$ cat src/rtl/n64_poll_scheduler.sv
// APB-programmable poll scheduler: periodic tick, round-robin port selection and
// timeout-bounded transactions on one shared N64 transceiver, with per-port result capture.
module n64_poll_scheduler #(
  parameter int NUM_PORTS      = 2,
  parameter int DEFAULT_PERIOD = 100000,
  parameter int TIMEOUT_CYCLES = 4000
) (
  input  logic        PCLK,
  input  logic        PRESERN,
  input  logic        PSEL,
  input  logic        PENABLE,
  input  logic        PWRITE,
  input  logic [31:0] PADDR,
  input  logic [31:0] PWDATA,
  output logic [31:0] PRDATA,
  output logic        PREADY,
  output logic        PSLVERR,
  output logic        eng_start,
  input  logic        eng_done,
  input  logic [31:0] eng_data,
  output logic [1:0]  port_sel,
  output logic        irq
);
  localparam int TW = $clog2(TIMEOUT_CYCLES) + 1;

  typedef enum logic [2:0] {S_IDLE, S_SELECT, S_START, S_WAIT, S_NEXT} state_t;

  state_t                state_q, state_d;
  logic                  enable_q, irq_en_q, overrun_q, irq_q;
  logic [NUM_PORTS-1:0]  mask_q, valid_q, timeout_q, round_mask_q, round_mask_d;
  logic [19:0]           period_q, cnt_q;
  logic [31:0]           data_q [NUM_PORTS];
  logic [1:0]            port_sel_q, port_sel_d, last_q, last_d;
  logic [TW-1:0]         tocnt_q, tocnt_d;
  logic                  done_hit, to_hit, run, tick, found;
  int                    idx;

  logic [7:0] addr;
  logic [1:0] data_idx;
  logic       access, wr_en, rd_en, hit_ctrl, hit_period, hit_status, hit_data;
  logic       unused_bits;

  assign addr        = PADDR[7:0];
  assign data_idx    = addr[3:2];
  assign access      = PSEL & PENABLE;
  assign wr_en       = access & PWRITE;
  assign rd_en       = access & ~PWRITE;
  assign hit_ctrl    = (addr == 8'h00);
  assign hit_period  = (addr == 8'h04);
  assign hit_status  = (addr == 8'h08);
  assign hit_data    = (addr[7:4] == 4'h1) && (addr[1:0] == 2'b00) && (int'(data_idx) < NUM_PORTS);
  assign PREADY      = 1'b1;
  assign PSLVERR     = access & ~(hit_ctrl | hit_period | hit_status | hit_data);
  assign port_sel    = port_sel_q;
  assign irq         = irq_q;
  assign unused_bits = ^{PADDR[31:8], PWDATA[31:20]};

  always_comb begin
    PRDATA = '0;
    if (access) begin
      if (hit_ctrl) begin
        PRDATA[0]             = enable_q;
        PRDATA[1]             = irq_en_q;
        PRDATA[8 +: NUM_PORTS] = mask_q;
      end else if (hit_period) begin
        PRDATA[19:0] = period_q;
      end else if (hit_status) begin
        PRDATA[0 +: NUM_PORTS] = valid_q;
        PRDATA[8 +: NUM_PORTS] = timeout_q;
        PRDATA[16]             = overrun_q;
        PRDATA[17]             = (state_q != S_IDLE);
      end else if (hit_data) begin
        for (int i = 0; i < NUM_PORTS; i++)
          if (data_idx == 2'(i)) PRDATA = data_q[i];
      end
    end
  end

  always_ff @(posedge PCLK or negedge PRESERN) begin
    if (!PRESERN) begin
      enable_q <= 1'b0;
      irq_en_q <= 1'b0;
      mask_q   <= '0;
      period_q <= 20'(DEFAULT_PERIOD);
    end else if (wr_en) begin
      if (hit_ctrl) begin
        enable_q <= PWDATA[0];
        irq_en_q <= PWDATA[1];
        mask_q   <= PWDATA[8 +: NUM_PORTS];
      end
      if (hit_period) period_q <= PWDATA[19:0];
    end
  end

  assign run  = enable_q && (period_q != 20'd0);
  assign tick = run && (cnt_q == period_q - 20'd1);

  always_ff @(posedge PCLK or negedge PRESERN) begin
    if (!PRESERN)                      cnt_q <= '0;
    else if (wr_en && hit_period)      cnt_q <= '0;
    else if (!run || tick)             cnt_q <= '0;
    else                               cnt_q <= cnt_q + 20'd1;
  end

  always_ff @(posedge PCLK or negedge PRESERN) begin
    if (!PRESERN) begin
      state_q      <= S_IDLE;
      round_mask_q <= '0;
      port_sel_q   <= '0;
      last_q       <= 2'(NUM_PORTS - 1);
      tocnt_q      <= '0;
    end else begin
      state_q      <= state_d;
      round_mask_q <= round_mask_d;
      port_sel_q   <= port_sel_d;
      last_q       <= last_d;
      tocnt_q      <= tocnt_d;
    end
  end

  always_comb begin
    state_d      = state_q;
    round_mask_d = round_mask_q;
    port_sel_d   = port_sel_q;
    last_d       = last_q;
    tocnt_d      = tocnt_q;
    done_hit     = 1'b0;
    to_hit       = 1'b0;
    eng_start    = 1'b0;
    found        = 1'b0;
    idx          = 0;
    case (state_q)
      S_IDLE: begin
        if (tick && (mask_q != '0)) begin
          round_mask_d = mask_q;
          state_d      = S_SELECT;
        end
      end
      S_SELECT: begin
        // Search starts just after the last-served port so every masked port gets a turn.
        for (int k = 1; k <= NUM_PORTS; k++) begin
          idx = (int'(last_q) + k) % NUM_PORTS;
          if (!found && round_mask_q[idx]) begin
            found             = 1'b1;
            port_sel_d        = 2'(idx);
            last_d            = 2'(idx);
            round_mask_d[idx] = 1'b0;
          end
        end
        state_d = S_START;
      end
      S_START: begin
        eng_start = 1'b1;
        tocnt_d   = '0;
        state_d   = S_WAIT;
      end
      S_WAIT: begin
        tocnt_d = tocnt_q + 1'b1;
        if (eng_done) begin
          done_hit = 1'b1;
          state_d  = S_NEXT;
        end else if (tocnt_q == TW'(TIMEOUT_CYCLES - 1)) begin
          to_hit  = 1'b1;
          state_d = S_NEXT;
        end
      end
      S_NEXT: begin
        state_d = ((round_mask_q != '0) && enable_q) ? S_SELECT : S_IDLE;
      end
      default: state_d = S_IDLE;
    endcase
  end

  // Hardware capture/set takes priority over a same-cycle read-clear or w1c.
  always_ff @(posedge PCLK or negedge PRESERN) begin
    if (!PRESERN) begin
      valid_q   <= '0;
      timeout_q <= '0;
      overrun_q <= 1'b0;
      irq_q     <= 1'b0;
      for (int i = 0; i < NUM_PORTS; i++) data_q[i] <= '0;
    end else begin
      for (int i = 0; i < NUM_PORTS; i++) begin
        if (done_hit && (port_sel_q == 2'(i))) begin
          data_q[i]    <= eng_data;
          valid_q[i]   <= 1'b1;
          timeout_q[i] <= 1'b0;
        end else begin
          if (rd_en && hit_data && (data_idx == 2'(i))) valid_q[i] <= 1'b0;
          if (to_hit && (port_sel_q == 2'(i)))          timeout_q[i] <= 1'b1;
          else if (wr_en && hit_status && PWDATA[8+i])  timeout_q[i] <= 1'b0;
        end
      end
      if (tick && (state_q != S_IDLE))             overrun_q <= 1'b1;
      else if (wr_en && hit_status && PWDATA[16])  overrun_q <= 1'b0;
      irq_q <= irq_en_q & ((|valid_q) | (|timeout_q) | overrun_q);
    end
  end
endmodule

$ cat config.mk
export PLATFORM = asap7
export DESIGN_NAME = n64_poll_scheduler
export DESIGN_NICKNAME = d
export VERILOG_FILES = /design/src/rtl/n64_poll_scheduler.sv
export SDC_FILE = /design/constraint.sdc
export NUM_CORES = 1
export LEC_CHECK = 0
export ABC_CLOCK_PERIOD_IN_PS = 511
export BUFFER_PORTS_ARGS = -buffer_cell BUFx3_ASAP7_75t_R
export CORE_MARGIN = 2
export CORE_UTILIZATION = 50
export CORNER = TC
export CTS_CLUSTER_DIAMETER = 50
export DETAILED_ROUTE_END_ITERATION = 12
export PLACE_DENSITY = 0.76
export SLEW_MARGIN = 20
export SYNTH_ARGS = -nofsm -noshare
export SYNTH_HDL_FRONTEND = slang
export SYNTH_SLANG_ARGS = --single-unit
$ cat constraint.sdc
# times in ps, capacitances in fF
create_clock -name PCLK -period 511 [get_ports PCLK]
set_input_delay 51.1 -clock PCLK [delete_from_list [all_inputs] [get_ports PCLK]]
set_output_delay 51.1 -clock PCLK [all_outputs]
set_load 1 [all_outputs]
Word level (Yosys, flattened, before mapping):

Cells that the tools add are included.

* register bits: 135
* bits of input ports: 102
* output and inout bits: 38

* $add $sub $neg: 5
* reductions and logical operators: 49
* order comparisons: 5
* eq/ne operators: 13
* bitwise logic cells: 18
* mux-type cells: 61

Operator list (count)
* 2-to-1 mux 32 bit: 4
* 2-to-1 mux 20 bit: 3
* 2-to-1 mux 1 bit: 29
* case mux 13 bit (2 select lines): 1
* logical AND 1 bit: 22
* 2-to-1 mux 2 bit: 11
* 2-to-1 mux 22 bit: 1
* adder 20 x 1 -> 20 bit (second input constant): 1
* equality test 20 bit: 1
* nonzero test 20 bit: 1
* subtractor 20 x 1 -> 20 bit (second input constant): 1
* 2-to-1 mux 6 bit: 3
* nonzero test 2 bit: 8
* case mux 3 bit (5 select lines): 1
* 2-to-1 mux 14 bit: 1
* adder 13 x 1 -> 13 bit (second input constant): 1
* equality test 13 x 12 -> 1 bit (second input constant): 1
* 2-to-1 mux 12 bit: 1
* AND reduction 2 bit: 5
* 2-to-1 mux 3 bit: 3
* nonzero test 3 bit: 3
* equality test 8 x 3 -> 1 bit (second input constant): 1
* equality test 8 x 4 -> 1 bit (second input constant): 1
* zero test 8 bit: 1
* 24 further kinds: 46

Depth between registers and ports, before layout:

Gate-level depths: netlist of run 1.

* word-level depth: 13
* depth in mapped cells: 10

Worst setup path after synthesis of run 1:

No wires, ideal clock.

* path kind: flip-flop to flip-flop
* start: register cnt_q[0]
* end: register cnt_q[18]
* data required time: 492.3 ps
* setup time: 18.7 ps
* setup slack: 127.9 ps
* arrival: 364.4 ps
* cell stages (with the launch flop): 8
* path buffers: 0
* cell sequence: DFFASRHQNx1 OR5x1 OR4x2 OR3x1 OR2x2 OR3x1 XOR2x2 AND2x2

* longest elaborated chain between the ends: 5
* elaborated cells on any way between the ends: 6
* those cells by class: add/sub: 1; eq/ne: 1; mux: 2; reduce/logical: 2

Ends and longest elaborated chain
* start: declaration: line 31 `logic [19:0] period_q, cnt_q;`
* start signal: assignment: line 102 `else cnt_q <= cnt_q + 20'd1;`
* branches (longest 3 deep; another with adder 20 x 1 -> 20 bit)
* 2-to-1 mux 20 bit (*): line 101 `else if (!run || tick) cnt_q <= '0;`
* 2-to-1 mux 20 bit (*): line 100 `else if (wr_en && hit_period) cnt_q <= '0;`

Mark *: on every way between the ends.
A chain may end at the register's enable or synchronous reset.

Worst setup path in the final report of run 1:

* start: register period_q[1]
* end: register cnt_q[12]

* longest elaborated chain between the ends: 6
* elaborated cells on any way between the ends: 9
* those cells by class: add/sub: 1; eq/ne: 1; mux: 2; reduce/logical: 5

Ends and longest elaborated chain
* start: declaration: line 31
* start signal: assignment: line 84 `period_q <= 20'(DEFAULT_PERIOD);`
* start signal: assignment: line 91 `if (hit_period) period_q <= PWDATA[19:0];`
* subtractor 20 x 1 -> 20 bit / nonzero test 20 bit (equally long branches): line 96, 95
* equality test 20 bit / logical AND 1 bit (equally long branches): line 96, 95
* logical AND 1 bit / zero test 1 bit (equally long branches): line 96, 101
* logical OR 1 bit (*): line 101
* 2-to-1 mux 20 bit (*): line 101
* 2-to-1 mux 20 bit (*): line 100

Mark *: on every way between the ends. The rest lies on a longest branch, timed or not.

==> implementation parameters, run 1 <==
Parameter                              Value

Run status
  Result of the run ... completed

CTS
  Clock sink count ... 134
  Setup Fix Bufs, Post-CTS ... 0
  CTS tree ... done
  Clock latency on the worst-skew pair ... 87 ps
  CTS H-Tree Depth ... 4
  TritonCTS buffer count ... 17
  Register clock-pin slew on the reported worst setup and hold paths ... 16 ps
  Root cell of the clock tree ... BUFx4
  Max Root-Sink Buffers ... 2

Setup path
  Crit Reg-Reg Endpoint ... cnt_q[12]
  Maximum net fanout on the critical path ... 20
  Crit Path Class ... reg2reg
  Arrival time of data at the critical path endpoint ... 508 ps
  CP Launch Type ... flip-flop
  Reg-to-reg startpoint ... period_q[1]
  Register-to-register path setup slack ... 67 ps
  Cell depth of the worst flop-to-flop path ... 7
  Critical Path End ... cnt_q[12]
  WP data required ... 576 ps
  Crit. Startpoint ... period_q[1]
  Endpoint type of the worst setup path ... flip-flop

Yosys
  Gate Count Post-Synth ... 784
  Post-synth design cell area ... 112.0 sq um
  Cell type with the highest aggregate area in the netlist ... DFFASRHQNx1
  Sequential-to-total area share from yosys stat ... 45.36%
  Register bit total from synthesis ... 134
  Synth warn ... 1
  Count of cell types in the netlist ... 34
  Post-synth top area share ... 45.36%
  Post-Synthesis Mean Instance Area ... 0.1428 sq um
  Cell types occupying the most area after synthesis ... DFFASRHQNx1 45%, NOR2x1 7.0%, AO21x1 6.3%

GRT
  Via count of the first global-routing pass ... 7,347
  First-pass GRT wire length ... 3796 microns
  Overflow left after global routing ... 0
  Total routing resource utilization after global routing ... 8.004%
  Largest net degree at the start of global routing ... 70

Die
  Total Die Area ... 359.6 sq um
  Initial Utilization ... 51.53%
  Placeable core area ... 217.3 sq um
  Chip width ... 18.96 microns
  Cell Rows ... 54
  I/O Pins ... 140
  Die Span Y ... 18.96 microns

Timing
  Worst max-slew margin expressed relative to the limit ... 36.87%
  Min Tclk post-route ... 443.8 ps
  F_max ... 2.253 GHz
  Final setup vio count ... 0
  Actual transition at the worst max-transition pin ... 202.0 ps
  Count of endpoints failing hold in the final timing report ... 0
  Slew Viols, Final ... 0
  Period Utilization, post-route ... 86.86%
  Max Clock Skew ... 7.056 ps
  Unrepaired setup endpoints after global routing ... no
  Final setup TNS ... 0 ps
  Final setup slack of the worst path ... 67.16 ps

Min path
  Instance count along the most critical hold path ... 3
  Hold crit path type ... in2reg

Routing
  M3 routed WL ... 1200 microns
  Number of DRC markers in iteration 0 ... 180
  Detail Route Antenna Nets ... 0
  Routed wirelength normalized by instance count ... 1.993 microns
  Count of vias placed by the detailed router ... 8,245
  Number of design rule violations left after detail routing ... 0
  Total routed wire length on the M2 layer ... 869 microns
  Routed wire length on M4 ... 259 microns
  Final routed wirelength across all metal layers ... 2418 microns
  Pre-Repair DR Iteration Count ... 4
  Via count normalized by instance count ... 6.797
  Highest metal layer with signal wires ... M5

Cells and area
  Layout fillers ... 1,114
  Area Overhead vs Synth ... 25.23%
  Most frequent cells in the layout ... 135 x TIEHIx1, 134 x DFFASRHQNx1, 107 x BUFx3
  Net count, final ... 1,194
  Count of antenna diodes in the layout ... 0
  Share of cells above drive strength 1 ... 35.48%
  Post-layout instance count excluding filler cells ... 1,213
  Commonest non-fill, non-tap cell in the layout ... TIEHIx1

Placement
  Placer congestion estimate ... 0.5659
  Post-Place Cells ... 1,087
  Half-perimeter wire length after placement ... 1699 microns
  Worst setup timing slack at the placement stage ... 65.49 ps
  Number of port buffers ... 101

Power
  Static leakage power ... 120.9 nW
  P per Cell Area ... 4965 mW/mm^2
  Tot Pwr ... 696.3 uW
  Worst vdd rail ir drop ... 3.009 mV

Job
  Maximum capacitance violations ... 0
## what timing repair did
action | 4_1_cts | 5_1_grt
hold buffers | 66 | 28
gates resized for setup | 0 | 0
endpoints found under the setup margin | 0 | 0
endpoints found under the hold margin | 91 | 44
## through the flow
stage | hold slack (ps) | utilization (%) | cell area [sq um]
2_1_floorplan | 24.43 | - | 117.8
3_3_place_gp | 65.99 | 58.53 | 127.2
3_5_place_dp | 66.23 | 58.53 | 127.2
4_1_cts | 0.02847 | 63.59 | 138.2
5_1_grt | -0.09084 | 64.53 | 140.2
6_report | 3.870 | 64.53 | 140.2
## cells by family after synthesis
kind of cell | after synthesis | share of synthesized area (%)
AOI/OAI and AO/OA | 210 | 19.79
and+or+nand+nor | 296 | 24.34
buffers and inverters | 109 | 5.703
xor gates and xnor gates | 33 | 4.727
DFF | 134 | 45.36
other | 2 | 0.07813
## per-layer routing
metal	GRT usage (%)	vias to the layer above
M1	-	3155
M2	17.91	4520
M3	15.93	488
M4	3.218	82
M5	2.061	0
M6	0	0
M7	0	-
## cell usage after synthesis
cell type and count:
OA211x2 35, OA21x2 52, TIELOx1 1, AOI211x1 5, DFFASRHQNx1 134, NAND2x1 79, BUFx3 4, OAI21x1 15
OA22x2 2, BUFx2 46, AO32x1 6, OR4x2 1, XNOR2x2 19, NOR2x1 89, INVx1 58, OR2x2 15
XOR2x2 14, NOR3x1 5, OR5x1 5, OR4x1 6, AND3x2 1, BUFx6f 1, OR3x1 22, AND5x2 1
NAND3x1 1, OAI22x1 7, AOI21x1 5, AO21x1 81, AND5x1 7, AO211x2 2, AND2x2 12, TIEHIx1 1
AND3x1 36, AND4x1 16
## report_power, final
| group | internal (mW) | switching, mW |
|---|---|---|
| combinational | 0.0595 | 0.0451 |
| clock | 0.162 | 0.156 |
| sequential | 0.256 | 0.0177 |
## worst max-delay path: stages (launching register included)
cell         delay, ps
DFFASRHQNx1         86
AND4x1              65
AND5x1              55
AOI21x1             16
OA211x2             42
AND5x2              39
AOI21x1             67
AND3x1              45
## final cells by class
class | instances | area [sq um] | area share [%]
Tie cell | 136 | 5.949 | 4.242
Timing Repair Buffer | 206 | 16.90 | 12.05
Tap cell | 108 | 3.149 | 2.246
Sequential cell | 134 | 50.80 | 36.22
Clock inverter | 14 | 2.654 | 1.892
Clock buffer | 18 | 3.543 | 2.527
Inverter | 58 | 2.537 | 1.809
Multi-Input combinational cell | 539 | 54.70 | 39.01
## state kept, by name (all words and copies together) (netlist names)
name	flops
period_q	20
valid_q	2
mask_q	2
data_q	64
round_mask_q	2
timeout_q	2
cnt_q	20
overrun_q	1
port_sel	1
irq	1
last_q	1
state_q	3
enable_q	1
irq_en_q	1
tocnt_q	13
## how the worst min path moves through the flow
stage	start	endpoint	slack, ps
after global placement	tocnt_q[5]	tocnt_q[5]	66
after global routing	PWDATA[19]	period_q[19]	-0.09
after CTS	eng_data[30]	data_q[62]	0.03
after detailed placement	tocnt_q[2]	tocnt_q[2]	66
final	PWDATA[13]	period_q[13]	4
after floorplan	PRESERN	last_q[0]	24
Note: power is estimated with default switching activity, not from simulation.
==> inputs of run 2 (changes only) <==
Settings changed: BUFFER_PORTS_ARGS -buffer_cell BUFx3_ASAP7_75t_R to not set, DONT_BUFFER_PORTS set to 1, MAX_ROUTING_LAYER set to M5, PLACE_DENSITY 0.76 to 0.71, SKIP_CTS_REPAIR_TIMING set to 1.
==> implementation parameters, run 2 (synthesis gave the netlist of run 1 again) <==
Parameter                              Value

Run status
  Result of the run ... finished with violations
  Violated checks ... negative hold slack

CTS
  Root cell of the clock tree ... BUFx4
  TritonCTS buffer count ... 17 (unchanged)
  CTS tree ... done
  Clock latency on the worst-skew pair ... 85 ps (-2 ps)
  Clock sink count ... 134 (unchanged)
  Register clock-pin slew on the reported worst setup and hold paths ... 20 ps (+4 ps)
  CTS H-Tree Depth ... 4 (unchanged)
  Max Root-Sink Buffers ... 2 (unchanged)

Placement
  Half-perimeter wire length after placement ... 1652 microns (-2.7%)
  Placer congestion estimate ... 0.6218 (+9.9%)
  Number of port buffers ... 0 (-100%)
  Post-Place Cells ... 985 (-9.4%)

GRT
  M3 usage ... 14.73% (-1.2 points)
  M4 track demand over resource in global routing ... 4.559% (+1.3 points)
  First-pass GRT wire length ... 3543 microns (-6.7%)
  Total routing resource utilization after global routing ... 9.947% (+1.9 points)
  M2 Use GR ... 15.86% (-2.1 points)
  Most used routing layer in global routing ... M2
  Largest net degree at the start of global routing ... 135 (+93%)
  Via count of the first global-routing pass ... 6,619 (-9.9%)
  Overflow left after global routing ... 0 (unchanged)

Cells and area
  Layout fillers ... 1,078 (-3.2%)
  Register with the highest flop count ... data_q
  Count of antenna diodes in the layout ... 0 (unchanged)
  Post-layout instance count excluding filler cells ... 1,174 (-3.2%)
  Most frequent cells in the layout ... 157 x BUFx2, 135 x TIEHIx1, 134 x DFFASRHQNx1
  Registers with the highest flip-flop counts ... data_q x64, cnt_q x20, period_q x20
  Max FFs per register ... 64 (unchanged)
  Commonest non-fill, non-tap cell in the layout ... BUFx2
  Util after Layout ... 62.53% (-2.0 points)
  Share of cells above drive strength 1 ... 33.11% (-2.4 points)
  Net count, final ... 1,155 (-3.3%)
  Area Overhead vs Synth ... 21.35%

Setup path
  Cell depth of the worst flop-to-flop path ... 8 (+1)
  CP Launch Type ... flip-flop
  Slowest cell on the critical path ... DFFASRHQNx1
  Crit Reg-Reg Endpoint ... cnt_q[7]
  Reg-to-reg startpoint ... period_q[2]
  Arrival time of data at the critical path endpoint ... 496 ps (-13 ps)
  CP cell instances ... AND4x1 -> AND5x1 -> AOI21x1 -> OA211x2 -> AND5x2 -> AOI21x1 -> BUFx3 -> AND3x1
  Endpoint type of the worst setup path ... flip-flop
  Critical Path End ... cnt_q[7]
  Longest individual stage delay on the worst path ... 83 ps (-3 ps)
  Maximum net fanout on the critical path ... 15 (-25%)
  Crit. Startpoint ... period_q[2]
  Crit Path Class ... reg2reg
  Register-to-register path setup slack ... 80 ps (+13 ps)
  WP data required ... 576 ps (about the same)
  Library cell appearing most often on the critical path ... AOI21x1

Die
  Total Die Area ... 359.6 sq um (unchanged)
  Die Span Y ... 18.96 microns (unchanged)
  Cell Rows ... 54 (unchanged)
  Initial Utilization ... 51.53% (unchanged)
  I/O Pins ... 140 (unchanged)
  Chip width ... 18.96 microns (unchanged)
  Placeable core area ... 217.3 sq um (unchanged)

Routing
  Number of design rule violations left after detail routing ... 0 (unchanged)
  Via count normalized by instance count ... 7.058 (+3.8%)
  Pre-Repair DR Iteration Count ... 4 (unchanged)
  Routed wirelength normalized by instance count ... 2.118 microns (+6.2%)
  Number of DRC markers in iteration 0 ... 199 (+11%)
  Final routed wirelength across all metal layers ... 2486 microns (+2.8%)
  Count of vias placed by the detailed router ... 8,286 (+0.50%)
  Detail Route Antenna Nets ... 0 (unchanged)

Timing
  F_max ... 2.318 GHz (+2.9%)
  Min Tclk post-route ... 431.3 ps (-12.52 ps)
  Slew Viols, Final ... 0 (unchanged)
  Actual transition at the worst max-transition pin ... 251.9 ps (+49.89 ps)
  Final setup TNS ... 0 ps (unchanged)
  Max Clock Skew ... 5.776 ps (-1.280 ps)
  Final setup vio count ... 0 (unchanged)
  Count of endpoints failing hold in the final timing report ... 3 (+3)
  Final-layout worst hold slack ... -6.263 ps (-10.13 ps)
  Unrepaired setup endpoints after global routing ... no
  Worst max-slew margin expressed relative to the limit ... 21.28% (-16 points)
  Period Utilization, post-route ... 84.41% (-2.4 points)

Power
  Static leakage power ... 115.1 nW (-4.9%)
  Tot Pwr ... 683.3 uW (-1.9%)
  P per Cell Area ... 5029 mW/mm^2 (+1.3%)
  Worst vdd rail ir drop ... 2.493 mV (-17%)

Job
  Maximum capacitance violations ... 0 (unchanged)

Min path
  Hold crit path type ... in2async
[run 2: how the worst min path moves through the flow]
stage | start | end | cells after the start
finish | PRESERN | data_q[38] | 2
global route | eng_data[21] | data_q[53] | 3
CTS | PRESERN | data_q[39] | 0
detailed placement | PRESERN | data_q[39] | 0
global placement | PRESERN | data_q[39] | 0
floorplan | PRESERN | last_q[0] | 0
[run 2: worst max-delay path: cells and delay by family, from the launching register on]
family | cells | cell delay [ps]
and+or+nand+nor | 4 | 189
AOI/OAI and AO/OA | 3 | 91
DFF | 1 | 83
buffers and inverters | 1 | 40
[run 2: layout make-up]
class	count	area [sq um]	share of cell area [%]
Tap cell	108	3.149	2.318
Clock buffer	20	3.849	2.833
Inverter	58	2.537	1.867
Multi-Input combinational cell	539	54.70	40.26
Sequential cell	134	50.80	37.38
Clock inverter	12	2.362	1.738
Tie cell	136	5.949	4.378
Timing Repair Buffer	167	12.54	9.227
[run 2: metal layers]
layer,part of all wire [%],vias up,routed length [microns]
M1,-,3077,-
M2,35,4571,875
M3,49,544,1223
M4,12,94,295
M5,3.7,0,92
M6,0,0,0
M7,0,-,0
[run 2: power breakdown]
| part | switching, mW | internal, mW | total (mW) |
|---|---|---|---|
| logic | 0.0403 | 0.0513 | 0.0917 |
| clock network | 0.148 | 0.171 | 0.319 |
| registers | 0.0167 | 0.256 | 0.273 |
| total | 0.205 | 0.478 | 0.683 |
[run 2: per-stage QoR]
stage / cell area (sq um) / setup slack [ps]
detailed placement: 118.1 / 88.12
global route: 135.9 / 66.06
global placement: 118.1 / 90.41
CTS: 124.3 / 84.94
finish: 135.9 / 79.68
floorplan: 117.8 / 127.9
==> inputs of run 3 (changes only) <==
Settings changed: ABC_AREA set to 1, ABC_CLOCK_PERIOD_IN_PS 511 to 410.
Clock period 511 ps to 410 ps, I/O delays scaled along.
==> implementation parameters, run 3 <==
Parameter                              Value

Cells and area
  Register with the highest flop count ... data_q
  Layout fillers ... 1,180 (+9.5%)
  Most frequent cells in the layout ... 186 x BUFx2, 138 x NOR2x1, 135 x TIEHIx1
  Area occupied by multi-input gates ... 60.06 sq um (+9.8%)
  Registers with the highest flip-flop counts ... data_q x64, cnt_q x20, period_q x20
  FF/Latch Area ... 50.80 sq um (unchanged)
  Commonest non-fill, non-tap cell in the layout ... BUFx2
  Count of antenna diodes in the layout ... 0 (unchanged)
  Max FFs per register ... 64 (unchanged)
  Net count, final ... 1,279 (+11%)
  Area Overhead vs Synth ... 25.25%
  Share of cells above drive strength 1 ... 31.01% (-2.1 points)

Yosys
  Post-synth design cell area ... 118.4 sq um (+5.7%)
  Gate Count Post-Synth ... 841 (+7.3%)
  Ys async rst share ... 100.0% (unchanged)
  Post-Synthesis Mean Instance Area ... 0.1408 sq um (-1.4%)
  Register bit total from synthesis ... 134 (unchanged)
  Top cells by count, synth ... 138 x NOR2x1, 134 x DFFASRHQNx1, 110 x AO21x1
  Cell types occupying the most area after synthesis ... DFFASRHQNx1 43%, NOR2x1 10%, AO21x1 8.1%
  Sequential-to-total area share from yosys stat ... 42.91% (-2.5 points)
  Synth warn ... 1 (unchanged)
  Flip-flop cell with the highest count after synthesis ... DFFASRHQNx1
  Cell type with the highest aggregate area in the netlist ... DFFASRHQNx1
  Count of cell types in the netlist ... 37 (+8.8%)
  Most frequently used cell type in the post-synthesis netlist ... NOR2x1
  Post-synth top area share ... 42.91% (-2.5 points)

Power
  Static leakage power ... 115.1 nW (about the same)
  P per Cell Area ... 10,840 mW/mm^2 (+120%)
  Tot Pwr ... 1.607 mW (+140%)
  Worst vdd rail ir drop ... 4.135 mV (+66%)

CTS
  CTS tree ... done
  Root cell of the clock tree ... BUFx4
  TritonCTS buffer count ... 17 (unchanged)
  Register clock-pin slew on the reported worst setup and hold paths ... 18 ps (-2 ps)
  CTS H-Tree Depth ... 4 (unchanged)
  Clock latency on the worst-skew pair ... 85 ps (about the same)
  Clock sink count ... 134 (unchanged)
  Max Root-Sink Buffers ... 2 (unchanged)

Setup path
  Crit. Startpoint ... period_q[1]
  CP Launch Type ... flip-flop
  Arrival time of data at the critical path endpoint ... 464 ps (-32 ps)
  Crit Path Class ... reg2reg
  Maximum net fanout on the critical path ... 9 (-6)
  WP data required ... 474 ps (-102 ps)
  Endpoint type of the worst setup path ... flip-flop
  Reg-to-reg startpoint ... period_q[1]
  Register-to-register path setup slack ... 10 ps (-70 ps)

GRT
  Overflow left after global routing ... 0 (unchanged)
  M2 Use GR ... 16.12% (+0.26 points)
  Largest net degree at the start of global routing ... 135 (unchanged)
  First-pass GRT wire length ... 3678 microns (+3.8%)
  M4 track demand over resource in global routing ... 3.616% (-0.94 points)
  Most used routing layer in global routing ... M2
  Via count of the first global-routing pass ... 6,890 (+4.1%)
  M3 usage ... 14.76% (+0.025 points)
  Total routing resource utilization after global routing ... 9.924% (-0.022 points)

Timing
  Worst max-slew margin expressed relative to the limit ... -1.565% (-23 points)
  Min Tclk post-route ... 400.0 ps (-31.30 ps)
  Slew Viols, Final ... 22 (+22)
  Final-layout worst hold slack ... -0.7866 ps (+5.476 ps)
  Count of endpoints failing hold in the final timing report ... 2 (-1)
  F_max ... 2.500 GHz (+7.8%)
  Period Utilization, post-route ... 97.57% (+13 points)
  Final setup slack of the worst path ... 9.976 ps (-69.70 ps)
  Final setup vio count ... 0 (unchanged)
  Max Clock Skew ... 5.744 ps (-0.03267 ps)
  Actual transition at the worst max-transition pin ... 325.0 ps (+73.09 ps)

Routing
  Pre-Repair DR Iteration Count ... 4 (unchanged)
  M3 routed WL ... 1307 microns (+6.9%)
  Number of design rule violations left after detail routing ... 0 (unchanged)
  Count of vias placed by the detailed router ... 8,592 (+3.7%)
  Final routed wirelength across all metal layers ... 2573 microns (+3.5%)
  Number of DRC markers in iteration 0 ... 186 (-6.5%)
  Routed wirelength normalized by instance count ... 1.976 microns (-6.7%)
  Total routed wire length on the M2 layer ... 922 microns (+5.4%)
  Detail Route Antenna Nets ... 0 (unchanged)
  Routed wire length on M4 ... 254 microns (-14%)
  Via count normalized by instance count ... 6.599 (-6.5%)

Placement
  Placer congestion estimate ... 0.6487 (+4.3%)
  Number of port buffers ... 0 (unchanged)
  Half-perimeter wire length after placement ... 1810 microns (+9.6%)
  Worst setup timing slack at the placement stage ... 2.708 ps (-85.41 ps)

Die
  Total Die Area ... 375.8 sq um (+4.5%)
  Placeable core area ... 231.1 sq um (+6.3%)
  Die Span Y ... 19.39 microns (+2.2%)
  Cell Rows ... 56 (+3.7%)
  I/O Pins ... 140 (unchanged)
  Chip width ... 19.39 microns (+2.2%)
  Initial Utilization ... 51.23% (-0.30 points)

Job
  Maximum capacitance violations ... 0 (unchanged)

Min path
  Hold crit path type ... in2async

Run status
  Result of the run ... finished with violations
  Violated checks ... negative hold slack, max-slew violations
## run 3: through the flow
stage	util, %	cells	setup TNS (ps)	instance area [sq um]
finish	64.17	1302	0	148.3
floorplan	-	975	0	124.2
CTS	57.88	1108	0	133.7
detailed placement	55.05	1076	0	127.2
global placement	55.05	1076	0	127.2
global route	64.17	1302	-3.883	148.3
## run 3: routing by layer
layer,vias up,share of wire [%]
M1,3299,-
M2,4752,36
M3,455,51
M4,86,9.9
M5,0,3.4
M6,0,0
M7,-,0
## run 3: cell families after synthesis
group	count (synthesis)	synth area share, %
AO/OA/AOI/OAI	215	19.41
XOR/XNOR	42	5.764
flip-flops	134	42.91
buffers and inverters	138	6.282
other	2	0.07390
AND/OR/NAND/NOR	310	25.56
## run 3: power breakdown
part / switching, mW / internal (mW) / leakage, nW
registers: 0.105 / 0.501 / 22.0
logic: 0.290 / 0.299 / 85.3
clock network: 0.203 / 0.209 / 7.78
## run 3: worst paths after layout
kind | endpoint | depth (start not counted)
setup / recovery | cnt_q[18] | 13
hold reg to reg | tocnt_q[0] | 1
setup reg to reg | cnt_q[18] | 13
hold / removal | mask_q[1] | 3
max in group asynchronous | period_q[15] | 3
min in group PCLK | period_q[3] | 4
## run 3: layout make-up
class,count,share of cell area (%)
inverter,99,2.921
timing repair buffer,222,11.68
multi-input combinational,567,40.51
clock inverter,14,2.006
tie,136,4.012
tap,112,2.203
sequential,134,34.26
clock buffer,18,2.409
## run 3: worst max-delay path, cell delays in order, from the launching register on
cell and delay [ps]:
DFFASRHQNx1 70, NAND2x2 26, NOR2x2 27, BUFx3 27, XOR2x2 32, XOR2x2 28, NAND2x1 14, NOR2x1 13
NAND2x1 20, NOR2x2 20, NAND2x2 23, NAND3x2 25, BUFx12f 32, NOR2x1 14
